This design was run with modified .lib files in place of the original ASAP7 PDK's. Gate delays, capacitances and power were changed (see the excerpt below), so these are not the results of the original ASAP7. The PDK's .lef, .gds and wire RC files are unchanged.

### config.mk
export PLATFORM = asap7
export DESIGN_NAME = serial_word_loader
export DESIGN_NICKNAME = d
export VERILOG_FILES = /design/src/rtl/serial_word_loader.sv
export SDC_FILE = /design/constraint.sdc
export NUM_CORES = 1
export LEC_CHECK = 0
export ABC_AREA = 1
export BUFFER_PORTS_ARGS = -buffer_cell BUFx4_ASAP7_75t_R
export CAP_MARGIN = 15
export CORE_ASPECT_RATIO = 0.9
export CORE_MARGIN = 1.5
export CORE_UTILIZATION = 35
export CORNER = TC
export DETAILED_ROUTE_END_ITERATION = 16
export GPL_TIMING_DRIVEN = 0
export RECOVER_POWER = 25
export SLEW_MARGIN = 40
export SYNTH_ARGS = -nofsm -noshare
export SYNTH_HDL_FRONTEND = slang
export SYNTH_SLANG_ARGS = --single-unit
export TC_NLDM_LIB_FILES = /design/modified/asap7sc7p5t_AO_RVT_TT_nldm_211120.lib /design/modified/asap7sc7p5t_INVBUF_RVT_TT_nldm_220122.lib /design/modified/asap7sc7p5t_OA_RVT_TT_nldm_211120.lib /design/modified/asap7sc7p5t_SIMPLE_RVT_TT_nldm_211120.lib /design/modified/asap7sc7p5t_SEQ_RVT_TT_nldm_220123.lib
### constraint.sdc
# times in ps, capacitances in fF
create_clock -name i_clk -period 360 [get_ports i_clk]
set_input_delay 72 -clock i_clk [delete_from_list [all_inputs] [get_ports i_clk]]
set_output_delay 72 -clock i_clk [all_outputs]
set_load 2 [all_outputs]
### src/rtl/serial_word_loader.sv
// Serial-to-parallel word loader: gathers WIDTH framed serial bits and hands the
// finished word to a downstream register with a single-cycle load strobe.
module serial_word_loader #(
  parameter int WIDTH     = 4,
  parameter bit MSB_FIRST = 1'b0
) (
  input  logic             i_clk,
  input  logic             i_rst,
  input  logic             i_start,
  input  logic             i_sin_valid,
  input  logic             i_sin,
  output logic             o_ready,
  output logic             o_busy,
  output logic             o_load,
  output logic [WIDTH-1:0] o_dout,
  output logic             o_err
);

  localparam int CNT_W = (WIDTH > 2) ? $clog2(WIDTH) : 1;
  localparam logic [CNT_W-1:0] CNT_LAST = CNT_W'(WIDTH - 1);

  typedef enum logic [1:0] {
    S_IDLE  = 2'd0,
    S_SHIFT = 2'd1,
    S_LOAD  = 2'd2
  } state_t;

  state_t             r_state;
  state_t             w_state_nxt;
  logic [CNT_W-1:0]   r_cnt;
  logic [WIDTH-1:0]   r_shreg;
  logic [WIDTH-1:0]   r_dout;
  logic               r_err;
  logic [WIDTH-1:0]   w_shreg_nxt;
  logic               w_last;

  // Bit order selects which end of the shift register the new bit enters.
  generate
    if (MSB_FIRST) begin : g_msb_first
      assign w_shreg_nxt = {r_shreg[WIDTH-2:0], i_sin};
    end else begin : g_lsb_first
      assign w_shreg_nxt = {i_sin, r_shreg[WIDTH-1:1]};
    end
  endgenerate

  assign w_last = (r_cnt == CNT_LAST);

  // State register.
  always_ff @(posedge i_clk) begin
    if (i_rst) begin
      r_state <= S_IDLE;
    end else begin
      r_state <= w_state_nxt;
    end
  end

  // Next-state decode; start always (re)enters SHIFT.
  always_comb begin
    w_state_nxt = r_state;
    case (r_state)
      S_IDLE: begin
        if (i_start) w_state_nxt = S_SHIFT;
        else         w_state_nxt = S_IDLE;
      end
      S_SHIFT: begin
        if (i_start)                  w_state_nxt = S_SHIFT;
        else if (i_sin_valid && w_last) w_state_nxt = S_LOAD;
        else                          w_state_nxt = S_SHIFT;
      end
      S_LOAD: begin
        if (i_start) w_state_nxt = S_SHIFT;
        else         w_state_nxt = S_IDLE;
      end
      default: w_state_nxt = S_IDLE;
    endcase
  end

  // Datapath: counter, shift register, output word and sticky error flag.
  always_ff @(posedge i_clk) begin
    if (i_rst) begin
      r_cnt   <= '0;
      r_shreg <= '0;
      r_dout  <= '0;
      r_err   <= 1'b0;
    end else if (i_start) begin
      r_cnt   <= '0;
      r_shreg <= '0;
      r_err   <= 1'b0;
    end else begin
      case (r_state)
        S_SHIFT: begin
          if (i_sin_valid) begin
            r_shreg <= w_shreg_nxt;
            if (w_last) begin
              r_dout <= w_shreg_nxt;
              r_cnt  <= '0;
            end else begin
              r_cnt  <= r_cnt + CNT_W'(1);
            end
          end
        end
        S_IDLE, S_LOAD: begin
          if (i_sin_valid) r_err <= 1'b1;
        end
        default: begin
          r_cnt   <= '0;
          r_shreg <= '0;
        end
      endcase
    end
  end

  // Status outputs are pure state decodes so they carry no input-to-output path.
  always_comb begin
    o_ready = 1'b0;
    o_busy  = 1'b0;
    o_load  = 1'b0;
    case (r_state)
      S_IDLE: begin
        o_ready = 1'b0;
        o_busy  = 1'b0;
        o_load  = 1'b0;
      end
      S_SHIFT: begin
        o_ready = 1'b1;
        o_busy  = 1'b1;
        o_load  = 1'b0;
      end
      S_LOAD: begin
        o_ready = 1'b0;
        o_busy  = 1'b1;
        o_load  = 1'b1;
      end
      default: begin
        o_ready = 1'b0;
        o_busy  = 1'b0;
        o_load  = 1'b0;
      end
    endcase
  end

  assign o_dout = r_dout;
  assign o_err  = r_err;

endmodule

### asap7_excerpts/config.mk
# From asap7/config.mk (excerpt)
# A value set with ?= is a default, which the design's own settings replace.
export DONT_USE_CELLS          = *x1p*_ASAP7* *xp*_ASAP7*
export DONT_USE_CELLS          += SDF* ICG*
export IO_PLACER_H             ?= M4
export IO_PLACER_V             ?= M5
export MIN_ROUTING_LAYER       ?= M2
export MIN_CLK_ROUTING_LAYER   ?= M4
export MAX_ROUTING_LAYER       ?= M7
### asap7_excerpts/tech.lef
# From asap7/lef/asap7_tech_1x_201209.lef (excerpt)
LAYER M2
  TYPE ROUTING ;
  DIRECTION HORIZONTAL ;
  WIDTH 0.018 ;
  PITCH 0.045 0.036 ;
END M2
LAYER M3
  TYPE ROUTING ;
  DIRECTION VERTICAL ;
  PITCH 0.036 ;
  WIDTH 0.018 ;
END M3
LAYER M4
  TYPE ROUTING ;
  DIRECTION HORIZONTAL ;
  PITCH 0.048 ;
  WIDTH 0.024 ;
END M4
LAYER M5
  TYPE ROUTING ;
  DIRECTION VERTICAL ;
  PITCH 0.048 ;
  WIDTH 0.024 ;
END M5
LAYER M6
  TYPE ROUTING ;
  DIRECTION HORIZONTAL ;
  PITCH 0.064 ;
  WIDTH 0.032 ;
END M6
LAYER M7
  TYPE ROUTING ;
  DIRECTION VERTICAL ;
  PITCH 0.064 ;
  WIDTH 0.032 ;
  TYPE ROUTING ;
  DIRECTION VERTICAL ;
END M7
# From asap7/lef/asap7sc7p5t_28_R_1x_220121a.lef (excerpt)
SITE asap7sc7p5t
  CLASS CORE ;
  SIZE 0.054 BY 0.270 ;
END asap7sc7p5t
### asap7_excerpts/setRC.tcl
# From asap7/setRC.tcl (excerpt)
# Resistance in kohm and capacitance in fF, per um of wire. Final timing uses extracted values instead.
set_layer_rc -layer M2 -resistance 4.62311E-02 -capacitance 1.84542E-01
set_layer_rc -layer M3 -resistance 3.63251E-02 -capacitance 1.53955E-01
set_layer_rc -layer M4 -resistance 2.03083E-02 -capacitance 1.89434E-01
set_layer_rc -layer M5 -resistance 1.93005E-02 -capacitance 1.71593E-01
set_layer_rc -layer M6 -resistance 1.18619E-02 -capacitance 1.76146E-01
set_layer_rc -layer M7 -resistance 1.25311E-02 -capacitance 1.47030E-01
set_wire_rc -signal -resistance 3.23151E-02 -capacitance 1.73323E-01
set_wire_rc -clock -resistance 5.13971E-02 -capacitance 1.44549E-01
### asap7_excerpts/modified/cells.lib
/* modified .lib (not the original values) */
/* Excerpt of the modified library that the flow read. Cells: for some kinds of gate, the type with
   the most instances after synthesis of the first run. Some cells of the worst setup path after
   layout of the first run are included. Some of that path's arcs have their delay table, with only
   the index points near the path's slews and loads. Further tables are examples, with their first
   few index points only. All files have the units and conditions of the first. Everything else is
   left out. */
/* /design/modified/asap7sc7p5t_AO_RVT_TT_nldm_211120.lib (modified) */
library (asap7sc7p5t_AO_RVT_TT_nldm_211120) {
  delay_model : table_lookup;
  capacitive_load_unit (1,ff);
  leakage_power_unit : "1pW";
  time_unit : "1ps";
  voltage_unit : "1V";
  nom_voltage : 0.7;
  lu_table_template (delay_template_7x7_x1) {
    variable_1 : input_net_transition;
    variable_2 : total_output_net_capacitance;
  }
  cell (AOI21x1_ASAP7_75t_R) {
    area : 0.11664;
    leakage_power () {
      value : 58.4011;
    }
    pin (Y) {
      direction : output;
      function : "(!A1 * !B) + (!A2 * !B)";
      max_capacitance : 23.04;
      timing () {
        related_pin : "A1";
        timing_sense : negative_unate;
        timing_type : combinational;
        cell_rise (delay_template_7x7_x1) {
          index_1 ("5, 10");
          index_2 ("0.36, 0.72");
          values ( \
            "12.5005, 14.8382", \
            "14.4085, 16.7241" \
          );
        }
      }
    }
    pin (A1) {
      direction : input;
      capacitance : 1.43515;
    }
    pin (A2) {
      direction : input;
      capacitance : 1.24264;
    }
    pin (B) {
      direction : input;
      capacitance : 1.46334;
    }
  }
}
/* /design/modified/asap7sc7p5t_INVBUF_RVT_TT_nldm_220122.lib (modified) */
library (asap7sc7p5t_INVBUF_RVT_TT_nldm_211120) {
  lu_table_template (delay_template_7x7_x1) {
    variable_1 : input_net_transition;
    variable_2 : total_output_net_capacitance;
  }
  power_lut_template (power_template_7x7_x1) {
    variable_1 : input_transition_time;
    variable_2 : total_output_net_capacitance;
  }
  cell (BUFx3_ASAP7_75t_R) {
    area : 0.08748;
    pin (Y) {
      direction : output;
      function : "A";
      max_capacitance : 92.16;
      timing () {
        related_pin : "A";
        timing_sense : positive_unate;
        timing_type : combinational;
        cell_fall (delay_template_7x7_x1) {
          index_1 ("40, 80, 160");
          index_2 ("1.44, 2.88");
          values ( \
            "48.5532, 52.5591", \
            "63.2994, 67.6091", \
            "83.4599, 88.3633" \
          );
        }
      }
    }
    pin (A) {
      direction : input;
      capacitance : 0.805875;
    }
  }
  cell (BUFx6f_ASAP7_75t_R) {
    area : 0.1458;
    pin (Y) {
      direction : output;
      function : "A";
      max_capacitance : 184.32;
      timing () {
        related_pin : "A";
        timing_sense : positive_unate;
        timing_type : combinational;
        cell_fall (delay_template_7x7_x1) {
          index_1 ("10, 20, 40");
          index_2 ("2.88, 5.76");
          values ( \
            "30.4196, 34.2903", \
            "36.5679, 40.3837", \
            "46.9108, 50.916" \
          );
        }
      }
    }
    pin (A) {
      direction : input;
      capacitance : 1.53967;
    }
  }
  cell (INVx1_ASAP7_75t_R) {
    area : 0.04374;
    leakage_power () {
      value : 25.0678;
    }
    pin (Y) {
      direction : output;
      function : "!A";
      max_capacitance : 46.08;
      timing () {
        related_pin : "A";
        timing_sense : negative_unate;
        timing_type : combinational;
        cell_rise (delay_template_7x7_x1) {
          index_1 ("5, 10, 20");
          index_2 ("0.72, 1.44, 2.88");
          values ( \
            "11.8112, 16.8285, 26.6341", \
            "14.8759, 19.8632, 29.6051", \
            "19.8244, 26.1093, 36.1915" \
          );
        }
      }
      internal_power () {
        related_pin : "A";
        rise_power (power_template_7x7_x1) {
          index_1 ("5, 10");
          index_2 ("0.72, 1.44");
          values ( \
            "0.132518, 0.135985", \
            "0.126698, 0.129969" \
          );
        }
      }
    }
    pin (A) {
      direction : input;
      capacitance : 0.874098;
    }
  }
}
/* /design/modified/asap7sc7p5t_OA_RVT_TT_nldm_211120.lib (modified) */
library (asap7sc7p5t_OA_RVT_TT_nldm_211120) {
  lu_table_template (delay_template_7x7_x1) {
    variable_1 : input_net_transition;
    variable_2 : total_output_net_capacitance;
  }
  cell (OAI21x1_ASAP7_75t_R) {
    area : 0.11664;
    leakage_power () {
      value : 92.4561;
    }
    pin (Y) {
      direction : output;
      function : "(!A1 * !A2) + (!B)";
      max_capacitance : 46.08;
      timing () {
        related_pin : "A1";
        timing_sense : negative_unate;
        timing_type : combinational;
        cell_rise (delay_template_7x7_x1) {
          index_1 ("5, 10, 20");
          index_2 ("0.72, 1.44");
          values ( \
            "14.1543, 18.0585", \
            "16.2326, 20.176", \
            "20.5434, 24.6915" \
          );
        }
      }
    }
    pin (A1) {
      direction : input;
      capacitance : 1.07903;
    }
    pin (A2) {
      direction : input;
      capacitance : 0.923922;
    }
    pin (B) {
      direction : input;
      capacitance : 1.21317;
    }
  }
}
/* /design/modified/asap7sc7p5t_SIMPLE_RVT_TT_nldm_211120.lib (modified) */
library (asap7sc7p5t_SIMPLE_RVT_TT_nldm_211120) {
  lu_table_template (delay_template_7x7_x1) {
    variable_1 : input_net_transition;
    variable_2 : total_output_net_capacitance;
  }
  power_lut_template (power_template_7x7_x1) {
    variable_1 : input_transition_time;
    variable_2 : total_output_net_capacitance;
  }
  cell (AND2x2_ASAP7_75t_R) {
    area : 0.08748;
    leakage_power () {
      value : 85.378;
    }
    pin (Y) {
      direction : output;
      function : "(A * B)";
      max_capacitance : 92.16;
      timing () {
        related_pin : "A";
        timing_sense : positive_unate;
        timing_type : combinational;
        cell_fall (delay_template_7x7_x1) {
          index_1 ("5, 10, 20");
          index_2 ("1.44, 2.88, 5.76");
          values ( \
            "21.7912, 25.2051, 31.0017", \
            "23.6803, 27.1995, 32.9128", \
            "27.7074, 31.0993, 36.8513" \
          );
        }
      }
    }
    pin (A) {
      direction : input;
      capacitance : 0.560658;
    }
    pin (B) {
      direction : input;
      capacitance : 0.610534;
    }
  }
  cell (NAND2x1_ASAP7_75t_R) {
    area : 0.08748;
    leakage_power () {
      value : 37.4066;
    }
    pin (Y) {
      direction : output;
      function : "(!A) + (!B)";
      max_capacitance : 46.08;
      timing () {
        related_pin : "A";
        timing_sense : negative_unate;
        timing_type : combinational;
        cell_rise (delay_template_7x7_x1) {
          index_1 ("5, 10");
          index_2 ("0.72, 1.44, 2.88");
          values ( \
            "10.7922, 13.875, 19.8877", \
            "12.5762, 15.7602, 21.7528" \
          );
        }
      }
      internal_power () {
        related_pin : "B";
        rise_power (power_template_7x7_x1) {
          index_1 ("5, 10");
          index_2 ("0.72, 1.44");
          values ( \
            "0.325744, 0.338701", \
            "0.312929, 0.323081" \
          );
        }
      }
    }
    pin (A) {
      direction : input;
      capacitance : 0.970379;
    }
    pin (B) {
      direction : input;
      capacitance : 0.970524;
    }
  }
  cell (NOR2x1_ASAP7_75t_R) {
    area : 0.08748;
    leakage_power () {
      value : 54.1614;
    }
    pin (Y) {
      direction : output;
      function : "(!A * !B)";
      max_capacitance : 46.08;
      timing () {
        related_pin : "A";
        timing_sense : negative_unate;
        timing_type : combinational;
        cell_rise (delay_template_7x7_x1) {
          index_1 ("5, 10, 20");
          index_2 ("0.72, 1.44, 2.88");
          values ( \
            "12.6298, 16.4477, 23.9691", \
            "14.6759, 18.524, 26.0845", \
            "17.9245, 22.2065, 29.8076" \
          );
        }
      }
    }
    pin (A) {
      direction : input;
      capacitance : 1.23167;
    }
    pin (B) {
      direction : input;
      capacitance : 1.25113;
    }
  }
  cell (OR2x2_ASAP7_75t_R) {
    area : 0.08748;
    pin (Y) {
      direction : output;
      function : "(A) + (B)";
      max_capacitance : 92.16;
      timing () {
        related_pin : "B";
        timing_sense : positive_unate;
        timing_type : combinational;
        cell_fall (delay_template_7x7_x1) {
          index_1 ("10, 20, 40");
          index_2 ("1.44, 2.88, 5.76");
          values ( \
            "27.9545, 31.9261, 38.5316", \
            "31.6932, 35.6655, 42.2765", \
            "38.5887, 42.6206, 49.2653" \
          );
        }
      }
    }
    pin (A) {
      direction : input;
      capacitance : 0.592859;
    }
    pin (B) {
      direction : input;
      capacitance : 0.609294;
    }
  }
  cell (OR3x1_ASAP7_75t_R) {
    area : 0.08748;
    leakage_power () {
      value : 36.551;
    }
    pin (Y) {
      direction : output;
      function : "(A) + (B) + (C)";
      max_capacitance : 46.08;
    }
    pin (A) {
      direction : input;
      capacitance : 0.692066;
    }
    pin (B) {
      direction : input;
      capacitance : 0.647083;
    }
    pin (C) {
      direction : input;
      capacitance : 0.647417;
    }
  }
}
/* /design/modified/asap7sc7p5t_SEQ_RVT_TT_nldm_220123.lib (modified) */
library (asap7sc7p5t_SEQ_RVT_TT_nldm_220123) {
  lu_table_template (delay_template_7x7) {
    variable_1 : input_net_transition;
    variable_2 : total_output_net_capacitance;
  }
  power_lut_template (passive_power_template_7x1) {
    variable_1 : input_transition_time;
  }
  cell (DFFHQNx1_ASAP7_75t_R) {
    area : 0.2916;
    leakage_power () {
      value : 105.679;
    }
    pin (QN) {
      direction : output;
      function : "IQN";
      max_capacitance : 46.08;
      timing () {
        related_pin : "CLK";
        timing_sense : non_unate;
        timing_type : rising_edge;
        cell_fall (delay_template_7x7) {
          index_1 ("20, 40, 80");
          index_2 ("1.44, 2.88, 5.76");
          values ( \
            "71.2184, 81.8615, 97.7716", \
            "78.4242, 89.0651, 104.978", \
            "88.3269, 98.9737, 114.896" \
          );
        }
      }
    }
    pin (CLK) {
      direction : input;
      capacitance : 0.526957;
      internal_power () {
        when : "(!D * !QN)";
        fall_power (passive_power_template_7x1) {
          index_1 ("5, 10");
          values ( \
            "0.745988, 0.741527" \
          );
        }
      }
    }
    pin (D) {
      direction : input;
      capacitance : 0.620292;
    }
    ff (IQN,IQNN) {
      clocked_on : "CLK";
      next_state : "!D";
    }
  }
}
The following results are with the modified .lib, not the original.
**The excerpt's cells in the synthesized netlist of the first run**

Instances and area:

| cell | count | total area (µm²) |
|---|---|---|
| INVx1 | 15 | 0.656 |
| DFFHQNx1 | 12 | 3.499 |
| NAND2x1 | 12 | 1.050 |
| NOR2x1 | 6 | 0.525 |
| OAI21x1 | 5 | 0.583 |
| AOI21x1 | 4 | 0.467 |
| AND2x2 | 3 | 0.262 |
| OR3x1 | 3 | 0.262 |
| OR2x2 | 1 | 0.087 |
| types not in the excerpt (8) | 16 | 2.289 |
| all cells | 77 | 9.681 |

**Worst setup path after layout of the first run, arc by arc**

Extracted parasitics: loads include the wires, and delays are computed at the effective capacitance, not at the whole load.

- Kind: register to output
- Clock arrival at the launching flip-flop: 76.6 ps

Arcs:

| cell | timing arc | edge in and out | input wire delay (ps) | input slew (ps) | fanout | output load (fF) | cell delay (ps) | arrival at the output (ps) |
|---|---|---|---|---|---|---|---|---|
| DFFHQNx1 | CLK to QN | rise to fall | 0.0 | 39.7 | 2 | 4.32 | 96.7 | 173.3 |
| BUFx3 | A to Y | fall to fall | 0.3 | 58.9 | 2 | 1.48 | 55.6 | 229.3 |
| AND2x2 | A to Y | fall to fall | 0.1 | 17.3 | 2 | 1.51 | 26.8 | 256.2 |
| OR2x2 | B to Y | fall to fall | 0.1 | 11.7 | 1 | 1.57 | 28.9 | 285.2 |
| BUFx6f | A to Y | fall to fall | 0.1 | 13.5 | 1 | 2.13 | 31.5 | 316.7 |

- Data arrival time: 316.9 ps
- Required time: 288.0 ps
- Setup slack: -28.9 ps

The following results are with the modified .lib, not the original.
==> flow_metrics.py, run 1 <==
metrics = {
    "status": {
        "status": "finished, violations left",
        "violations": "negative setup slack",
    },
    "place": {
        "dp_slack_ps": 1.68,
        "gp_congestion": 0.469,
        "port_buffers": 12,
        "dp_hpwl_um": 121,
    },
    "clock_network": {
        "hold_buffers": 0,
        "clk_path_buf_depth": 2,
        "cts_buffers": 3,
        "clkTransAtPathRegs_ps": 40,
        "htreeDepth": 1,
        "insertion_delay_ps": 77,
        "cts_sinks": 12,
        "cts_tree": "done",
        "root_buffer": "BUFx2",
    },
    "pwr": {
        "comb_power_share_pct": 15.6,
        "p_sw_share_pct": 24.5,
        "seq_power_share_pct": 60.2,
        "ir_worst_vdd_mv": 3.03,
        "net-switching-power_uw": 21.2,
        "p_int_uw": 65.5,
        "power_density_mw_per_mm2": 6810,
        "pwr-share-clk_pct": 24.3,
        "p_leak_nw": 6.13,
    },
    "synthesis": {
        "ys_dominant_reg_cell": "DFFHQNx1",
        "ys_ff_latch": 12,
        "synth_cell_types": 17,
        "synthTopCellsByArea": "DFFHQNx1 (36%), NAND2x1 (11%), NOR3x1 (8.3%)",
        "yosysMostFrequentCell": "INVx1",
        "syn_nets": 82,
        "netlist.area_leader.share_pct": 36.1,
        "avgSynthCellArea_um2": 0.126,
        "netlist_area_um2": 9.68,
        "async_flop_share_pct": 0,
        "yosysSeqAreaShare_pct": 36.1,
        "ys_warn_count": 1,
        "synth.largest_area_cell": "DFFHQNx1",
        "netlist_instances": 77,
        "synth_common_cells": "INVx1 (15), DFFHQNx1 (12), NAND2x1 (12)",
    },
    "sta": {
        "hold_violations": 0,
        "layout_min_cycle_time_ps": 389,
        "slew_headroom_pct": 70.8,
        "setup_ws_ps": -28.9,
        "fin_crit_sh_pct": 108,
        "drv_slew": 0,
        "tightest_slew_ps": 93.5,
        "max_freq_mhz": 2570,
        "finalSetupViolCount": 3,
        "rsz0062_at_grt": "true",
        "finClkSkew_ps": 5.88,
        "setup_tns_ps": -51.9,
    },
    "route": {
        "wl_m3_um": 64,
        "finalWirelength_um": 144,
        "routed_via_density": 4.77,
        "drc": 0,
        "m2_length_um": 58,
        "dr_wl_m4_um": 11,
        "ant_nets": 0,
        "vias": 635,
        "dr.first_iter.drc_count": 8,
        "maxUsedRoutingLayer": "M5",
        "drt-pass1-iter-count": 2,
        "post_drt_wl_per_cell_um": 1.08,
    },
    "global_route": {
        "gr-total-overflow": 0,
        "grt.total_usage_pct": 2.88,
        "grt_max_degree": 11,
        "grt_pass1_vias": 654,
        "grt_pass1_wl_um": 253,
    },
    "setup_path": {
        "r2r_slack_ps": 7,
        "cp_max_fo": 2,
        "crit_type": "flip-flop to output pin",
        "crit_required_ps": 288,
        "startpoint_type": "flip-flop",
        "arrival_ps": 317,
        "crit_path_end_kind": "output pin",
    },
    "floorplanning": {
        "dieHeight_um": 7.99,
        "die_width_um": 8.54,
        "coreArea_um2": 26.8,
        "io_pins": 13,
        "initial_core_util_pct": 36.2,
        "die_area_um2": 68.3,
        "num_rows": 18,
    },
    "layout": {
        "diodes": 0,
        "area_growth_syn_to_layout_pct": 31.5,
        "drive_gt1_share_pct": 30.9,
        "final_nets": 104,
    },
    "run": {
        "maxCapViolations": 0,
    },
    "min_path": {
        "worstHoldPathType": "input port to flip-flop",
    },
}
==> power by group through the flow <==
stage                     clock network [mW]  logic, mW  registers [mW]
after global placement                     0     0.0115          0.0546
after detailed placement                   0     0.0114          0.0546
after floorplan                            0    0.00808          0.0545
after CTS                             0.0217     0.0133          0.0522
final                                 0.0211     0.0135          0.0522
after global routing                  0.0229     0.0141          0.0522
==> kinds of logic (layout without fill, tap and decap cells) <==
family          Yosys count  count (layout)  synth area share (%)
buf+inv                  17              37                  8.28
simple gates             38              38                  43.8
compound gates           10              10                  11.7
flops                    12              12                  36.1
==> registers in the layout, indices dropped and copies added (netlist names) <==
register and cells:
r_state 2, o_err 1, o_dout 4, r_cnt 2, r_shreg 3
==> final timing paths <==
kind                              start                      to  cells past startpoint
setup / recovery  r_state[0]$_SDFF_PP0_                  o_busy                      4
hold / removal                    i_sin  o_dout[3]$_SDFFE_PP0P_                      3
hold reg to reg   r_cnt[1]$_SDFFE_PP0P_   r_cnt[1]$_SDFFE_PP0P_                      2
setup reg to reg  r_state[0]$_SDFF_PP0_   r_cnt[0]$_SDFFE_PP0P_                      7
==> cell type report <==
cell class              instances  area, um2
well taps                      36       1.05
repair buffers                 17       1.71
inverters                      17      0.816
multi-input cells              48       5.44
fillers                       146       14.0
flip-flops and latches         12       3.50
clock buffers                   3      0.219
==> worst max-delay path, cell delays in order, from the launching register on <==
cell	delay, ps
DFFHQNx1	97
BUFx3	56
AND2x2	27
OR2x2	29
BUFx6f	32
==> per-stage QoR <==
stage | util (%) | power (mW) | area [um2] | hold WS (ps) | instances
floorplan | - | 0.0626 | 9.68 | 84.3 | 77
global placement | 44.7 | 0.0661 | 12.0 | 86.0 | 125
detailed placement | 44.7 | 0.0660 | 12.0 | 86.8 | 125
CTS | 47.2 | 0.0871 | 12.6 | 49.8 | 132
global route | 47.5 | 0.0891 | 12.7 | 48.4 | 133
finish | 47.5 | 0.0867 | 12.7 | 51.1 | 133
==> placed cells by master (no fill, tap or decap), drive strengths merged <==
cell type	Yosys	routed
NOR3	5	5
INV	17	17
AO21	1	1
OR2	1	1
NAND2	13	13
DFFHQN	12	12
AOI21	4	4
AND3	2	2
NAND3	5	5
OR3	3	3
BUF	0	20
AND2	3	3
OAI21	5	5
NOR2	6	6
==> metal layers <==
layer,up-vias,track usage (%)
M1,279,-
M2,324,5.66
M3,20,5.35
M4,12,1.94
M5,0,1.24
M6,0,0
M7,-,0
==> what timing repair did <==
action                                  in CTS  in global routing
endpoints found under the setup margin       3                  3
setup buffers                                4                  1
pin swaps                                    1                  0
gates resized for setup                      4                  0
endpoints found under the hold margin        0                  0
gates cloned                                 0                  0
Note: power is estimated with default switching activity, not from simulation.
==> run 2, diff against run 1 <==
Clock period 360 ps to 490 ps, I/O delays scaled along.
The following results are with the modified .lib, not the original.
==> run 2 against run 1 <==
The run now ends clean. Sequential power down 26%. Clock skew down 0.70 ps. Global-route usage down 0.084 points. Sequential share of layout area up 1.2 points. Highest routed layer unchanged.
==> flow_metrics.py, run 2 (synthesis results as in run 1) <==
metrics = {
    "clock_network": {
        "htreeDepth": 1,
        "cts_buffers": 3,
        "insertion_delay_ps": 76,
        "clkTransAtPathRegs_ps": 38,
        "cts_tree": "done",
        "cts_repair_resize_count": 0,
        "cts_sinks": 12,
        "hold_buffers": 0,
        "root_buffer": "BUFx2",
        "clk_path_buf_depth": 2,
    },
    "layout": {
        "final_common_cell": "INVx1",
        "n_fill_cell": 148,
        "final_nets": 100,
        "final_cell_mix": "INVx1 (15), NAND2x1 (13), BUFx4 (12), DFFHQNx1 (12), NOR2x1 (6)",
        "drive_gt1_share_pct": 24.7,
        "area_growth_syn_to_layout_pct": 25.9,
        "diodes": 0,
        "postLayoutCoreUtil_pct": 45.5,
        "post-route-cell-area_um2": 12.2,
        "largest_reg_flops": 4,
    },
    "sta": {
        "layout_min_cycle_time_ps": 470,
        "setup_tns_ps": 0,
        "slew_headroom_pct": 56.4,
        "finClkSkew_ps": 5.18,
        "rsz0062_at_grt": "false",
        "hold_violations": 0,
        "tightest_slew_ps": 140,
        "max_freq_mhz": 2130,
        "hold_slack_ps": 77.9,
        "fin_crit_sh_pct": 96.0,
        "finalSetupViolCount": 0,
        "drv_slew": 0,
    },
    "global_route": {
        "grt_pass1_vias": 626,
        "gr-total-overflow": 0,
        "grt_pass1_wl_um": 245,
        "grt.total_usage_pct": 2.79,
        "grt_max_degree": 11,
    },
    "route": {
        "dr.first_iter.drc_count": 8,
        "vias": 606,
        "finalWirelength_um": 141,
        "routed_via_density": 4.70,
        "dr_wl_m4_um": 10,
        "maxUsedRoutingLayer": "M5",
        "post_drt_wl_per_cell_um": 1.09,
        "m2_length_um": 59,
        "ant_nets": 0,
        "drc": 0,
        "wl_m3_um": 62,
        "drt-pass1-iter-count": 2,
    },
    "status": {
        "status": "finished, final reports clean",
    },
    "floorplanning": {
        "die_area_um2": 68.3,
        "initial_core_util_pct": 36.2,
        "coreArea_um2": 26.8,
        "io_pins": 13,
        "dieHeight_um": 7.99,
        "num_rows": 18,
        "die_width_um": 8.54,
    },
    "pwr": {
        "p_int_uw": 47.2,
        "p_total_uw": 62.2,
        "pwr-share-clk_pct": 24.7,
        "seq_power_share_pct": 61.7,
        "p_sw_share_pct": 24.2,
        "net-switching-power_uw": 15.0,
        "comb_power_share_pct": 13.6,
        "power_density_mw_per_mm2": 5100,
        "ir_worst_vdd_mv": 2.20,
        "p_leak_nw": 5.60,
    },
    "min_path": {
        "worstHoldPathType": "input port to flip-flop",
    },
    "setup_path": {
        "arrival_ps": 372,
        "cp_max_fo": 6,
        "crit_type": "flip-flop to output pin",
        "crit_path_end_kind": "output pin",
        "crit_required_ps": 392,
        "startpoint_type": "flip-flop",
    },
    "place": {
        "gp_congestion": 0.469,
        "port_buffers": 12,
        "placed_cell_area_um2": 12.0,
        "dp_hpwl_um": 121,
    },
    "run": {
        "maxCapViolations": 0,
    },
}
==> run 2: worst paths after layout <==
kind                         start                      to  slack, ps  cells after the start
min                          i_sin  o_dout[3]$_SDFFE_PP0P_         78                      3
max          r_state[0]$_SDFF_PP0_                  o_busy         20                      5
min reg2reg  r_cnt[1]$_SDFFE_PP0P_   r_cnt[1]$_SDFFE_PP0P_         85                      2
max reg2reg  r_cnt[0]$_SDFFE_PP0P_  o_dout[0]$_SDFFE_PP0P_        185                      4
==> run 2: final cells by class <==
type | count | area, um2 | share of cell area [%]
Sequential cell | 12 | 3.50 | 28.7
Multi-Input combinational cell | 48 | 5.32 | 43.7
Timing Repair Buffer | 13 | 1.30 | 10.6
Tap cell | 36 | 1.05 | 8.61
Inverter | 17 | 0.802 | 6.58
Clock buffer | 3 | 0.219 | 1.79
==> run 2: what timing repair did <==
action / 4_1_cts / 5_1_grt
setup endpoints to repair: 0 / 1
setup buffers: 0 / 1
hold endpoints to repair: 0 / 0
==> run 2: stage by stage <==
stage	instances	setup WS (ps)
floorplan	77	156
global placement	125	107
detailed placement	125	106
CTS	128	12.0
global route	129	2.68
finish	129	19.6
==> run 2: power groups by stage <==
stage	Combinational, mW	Sequential [mW]	Clock, mW
6_report	0.00849	0.0384	0.0153
5_1_grt	0.00888	0.0384	0.0167
4_1_cts	0.00843	0.0384	0.0159
3_5_place_dp	0.00841	0.0401	0
2_1_floorplan	0.00594	0.0401	0
3_3_place_gp	0.00843	0.0401	0
==> run 2: critical path, cell delays in order (launching register included) <==
cell and delay, ps:
DFFHQNx1 100, INVx4 43, NAND2x1 47, INVx2 26, OR2x2 33, BUFx4 47
==> run 2: per-layer routing <==
layer	GRT usage, %	vias up
M5	1.24	0
M7	0	-
M3	5.04	21
M2	5.66	305
M4	1.88	10
M1	-	270
M6	0	0
==> run 3, diff against run 2 <==
Settings changed: CAP_MARGIN 15 to 20.
Clock period 490 ps to 395 ps, I/O delays scaled along.
The following results are with the modified .lib, not the original.
==> run 3 against run 2 <==
First-iteration DRC count did not move. Largest cell class unchanged. Via count is 3.3% higher. Register-to-register slack got worse by 120 ps. Highest routed layer unchanged. Critical path depth shrank 1. Total power grew 26%. Global-route usage increased by 0.073 points. Flip-flop and latch count is the same. Clock power grew 25%. Combinational power rose by 40%. Final area rose by 3.6%. Non-clock buffer count rose by 3.
==> flow_metrics.py, run 3 (synthesis results as in run 1) <==
metrics = {
    "setup_path": {
        "arrival_ps": 316,
        "reg2reg_depth": 6,
        "crit_path_end_kind": "output pin",
        "slowest_delay_ps": 96,
        "slowest_stage": "DFFHQNx1",
        "r2r_slack_ps": 61,
        "crit_type": "flip-flop to output pin",
        "cp_max_fo": 2,
        "r2r_end": "r_cnt[0]$_SDFFE_PP0P_",
        "crit_buf_inv": 2,
        "crit_required_ps": 316,
        "crit_family": "flip-flops",
        "r2r_start": "r_state[0]$_SDFF_PP0_",
        "path_cells": "BUFx3 > AND2x2 > OR2x2 > BUFx6f",
        "startpoint_type": "flip-flop",
    },
    "route": {
        "drt-pass1-iter-count": 2,
        "ant_nets": 0,
        "dr.first_iter.drc_count": 8,
        "drc": 0,
        "routed_via_density": 4.74,
        "vias": 626,
        "post_drt_wl_per_cell_um": 1.08,
        "finalWirelength_um": 143,
    },
    "sta": {
        "finalSetupViolCount": 0,
        "tightest_slew_ps": 92.9,
        "drv_slew": 0,
        "setup_tns_ps": 0,
        "fin_crit_sh_pct": 99.9,
        "finClkSkew_ps": 5.52,
        "max_freq_mhz": 2530,
        "slew_headroom_pct": 71.0,
        "layout_min_cycle_time_ps": 395,
        "hold_violations": 0,
        "rsz0062_at_grt": "true",
    },
    "clock_network": {
        "cts_sinks": 12,
        "insertion_delay_ps": 76,
        "cts_tree": "done",
        "hold_buffers": 0,
        "cts_buffers": 3,
        "root_buffer": "BUFx2",
        "htreeDepth": 1,
        "clk_path_buf_depth": 2,
        "clkTransAtPathRegs_ps": 39,
    },
    "layout": {
        "final_cell_mix": "INVx1 (14), DFFHQNx1 (12), NAND2x1 (11), BUFx4 (11), NOR2x1 (6)",
        "drive_gt1_share_pct": 30.2,
        "largest_reg_flops": 4,
        "n_fill_cell": 146,
        "post-route-cell-area_um2": 12.6,
        "final_nets": 103,
        "area_growth_syn_to_layout_pct": 30.4,
        "diodes": 0,
        "postLayoutCoreUtil_pct": 47.2,
        "final_common_cell": "INVx1",
    },
    "global_route": {
        "grt_pass1_wl_um": 252,
        "grt_max_degree": 11,
        "gr-total-overflow": 0,
        "grt.total_usage_pct": 2.87,
        "grt_pass1_vias": 650,
    },
    "pwr": {
        "p_total_uw": 78.6,
        "power_density_mw_per_mm2": 6220,
        "p_leak_nw": 6.02,
        "ir_worst_vdd_mv": 2.75,
    },
    "place": {
        "gp_congestion": 0.469,
        "dp_hpwl_um": 121,
        "port_buffers": 12,
        "placed_cell_area_um2": 12.0,
    },
    "min_path": {
        "min_to": "o_dout[3]$_SDFFE_PP0P_",
        "hp-start": "i_sin",
        "worstHoldPathType": "input port to flip-flop",
        "holdPathStages": 3,
    },
    "run": {
        "maxCapViolations": 0,
    },
    "floorplanning": {
        "die_width_um": 8.54,
        "num_rows": 18,
        "io_pins": 13,
        "dieHeight_um": 7.99,
        "coreArea_um2": 26.8,
        "initial_core_util_pct": 36.2,
        "die_area_um2": 68.3,
    },
    "status": {
        "status": "finished, final reports clean",
    },
}
[run 3: where the power goes]
| group | total (mW) | switching, mW | internal (mW) |
|---|---|---|---|
| Clock | 0.0191 | 0.0120 | 0.00709 |
| Sequential | 0.0476 | 0.000568 | 0.0470 |
| Combinational | 0.0119 | 0.00657 | 0.00534 |
[run 3: how the worst max path moves through the flow]
stage                     slack, ps      to  cells after the start                   from
final                           0.5  o_busy                      4  r_state[0]$_SDFF_PP0_
after global routing             -9  o_busy                      4  r_state[0]$_SDFF_PP0_
after CTS                        -2  o_busy                      4  r_state[0]$_SDFF_PP0_
after detailed placement         30  o_busy                      5  r_state[0]$_SDFF_PP0_
after global placement           31  o_busy                      5  r_state[0]$_SDFF_PP0_
after floorplan                  80  o_busy                      4  r_state[0]$_SDFF_PP0_
[run 3: metrics by stage]
stage          hold slack [ps]  cells  setup slack, ps
2_1_floorplan             84.3     77             79.6
3_3_place_gp              86.0    125             30.8
3_5_place_dp              86.8    125             29.7
4_1_cts                   56.8    131            -1.87
5_1_grt                   56.0    132            -9.14
6_report                  58.6    132            0.500
[run 3: cell type report]
class / count / area, um2 / area share (%)
clock buffer: 3 / 0.219 / 1.73
inverter: 17 / 0.816 / 6.47
multi-input combinational: 48 / 5.44 / 43.1
sequential: 12 / 3.50 / 27.7
tap: 36 / 1.05 / 8.31
timing repair buffer: 16 / 1.60 / 12.7
[run 3: routing by layer]
| layer | wire length, um | GRT usage, % |
|---|---|---|
| M7 | 0 | 0 |
| M6 | 0 | 0 |
| M5 | 8 | 1.24 |
| M4 | 11 | 1.94 |
| M3 | 64 | 5.35 |
| M2 | 58 | 5.60 |
[run 3: what timing repair did]
item                                    4_1_cts  5_1_grt
endpoints found under the setup margin        2        2
setup buffers                                 3        1
pin swaps                                     1        0
resized for setup                             4        0
cloned                                        0        0
[run 3: worst reg2reg max path: cells and delay by family (launching register included)]
| kind | cells | stage delay (ps) |
|---|---|---|
| flip-flops | 1 | 97 |
| AND/OR/NAND/NOR | 4 | 130 |
| buffers and inverters | 2 | 90 |
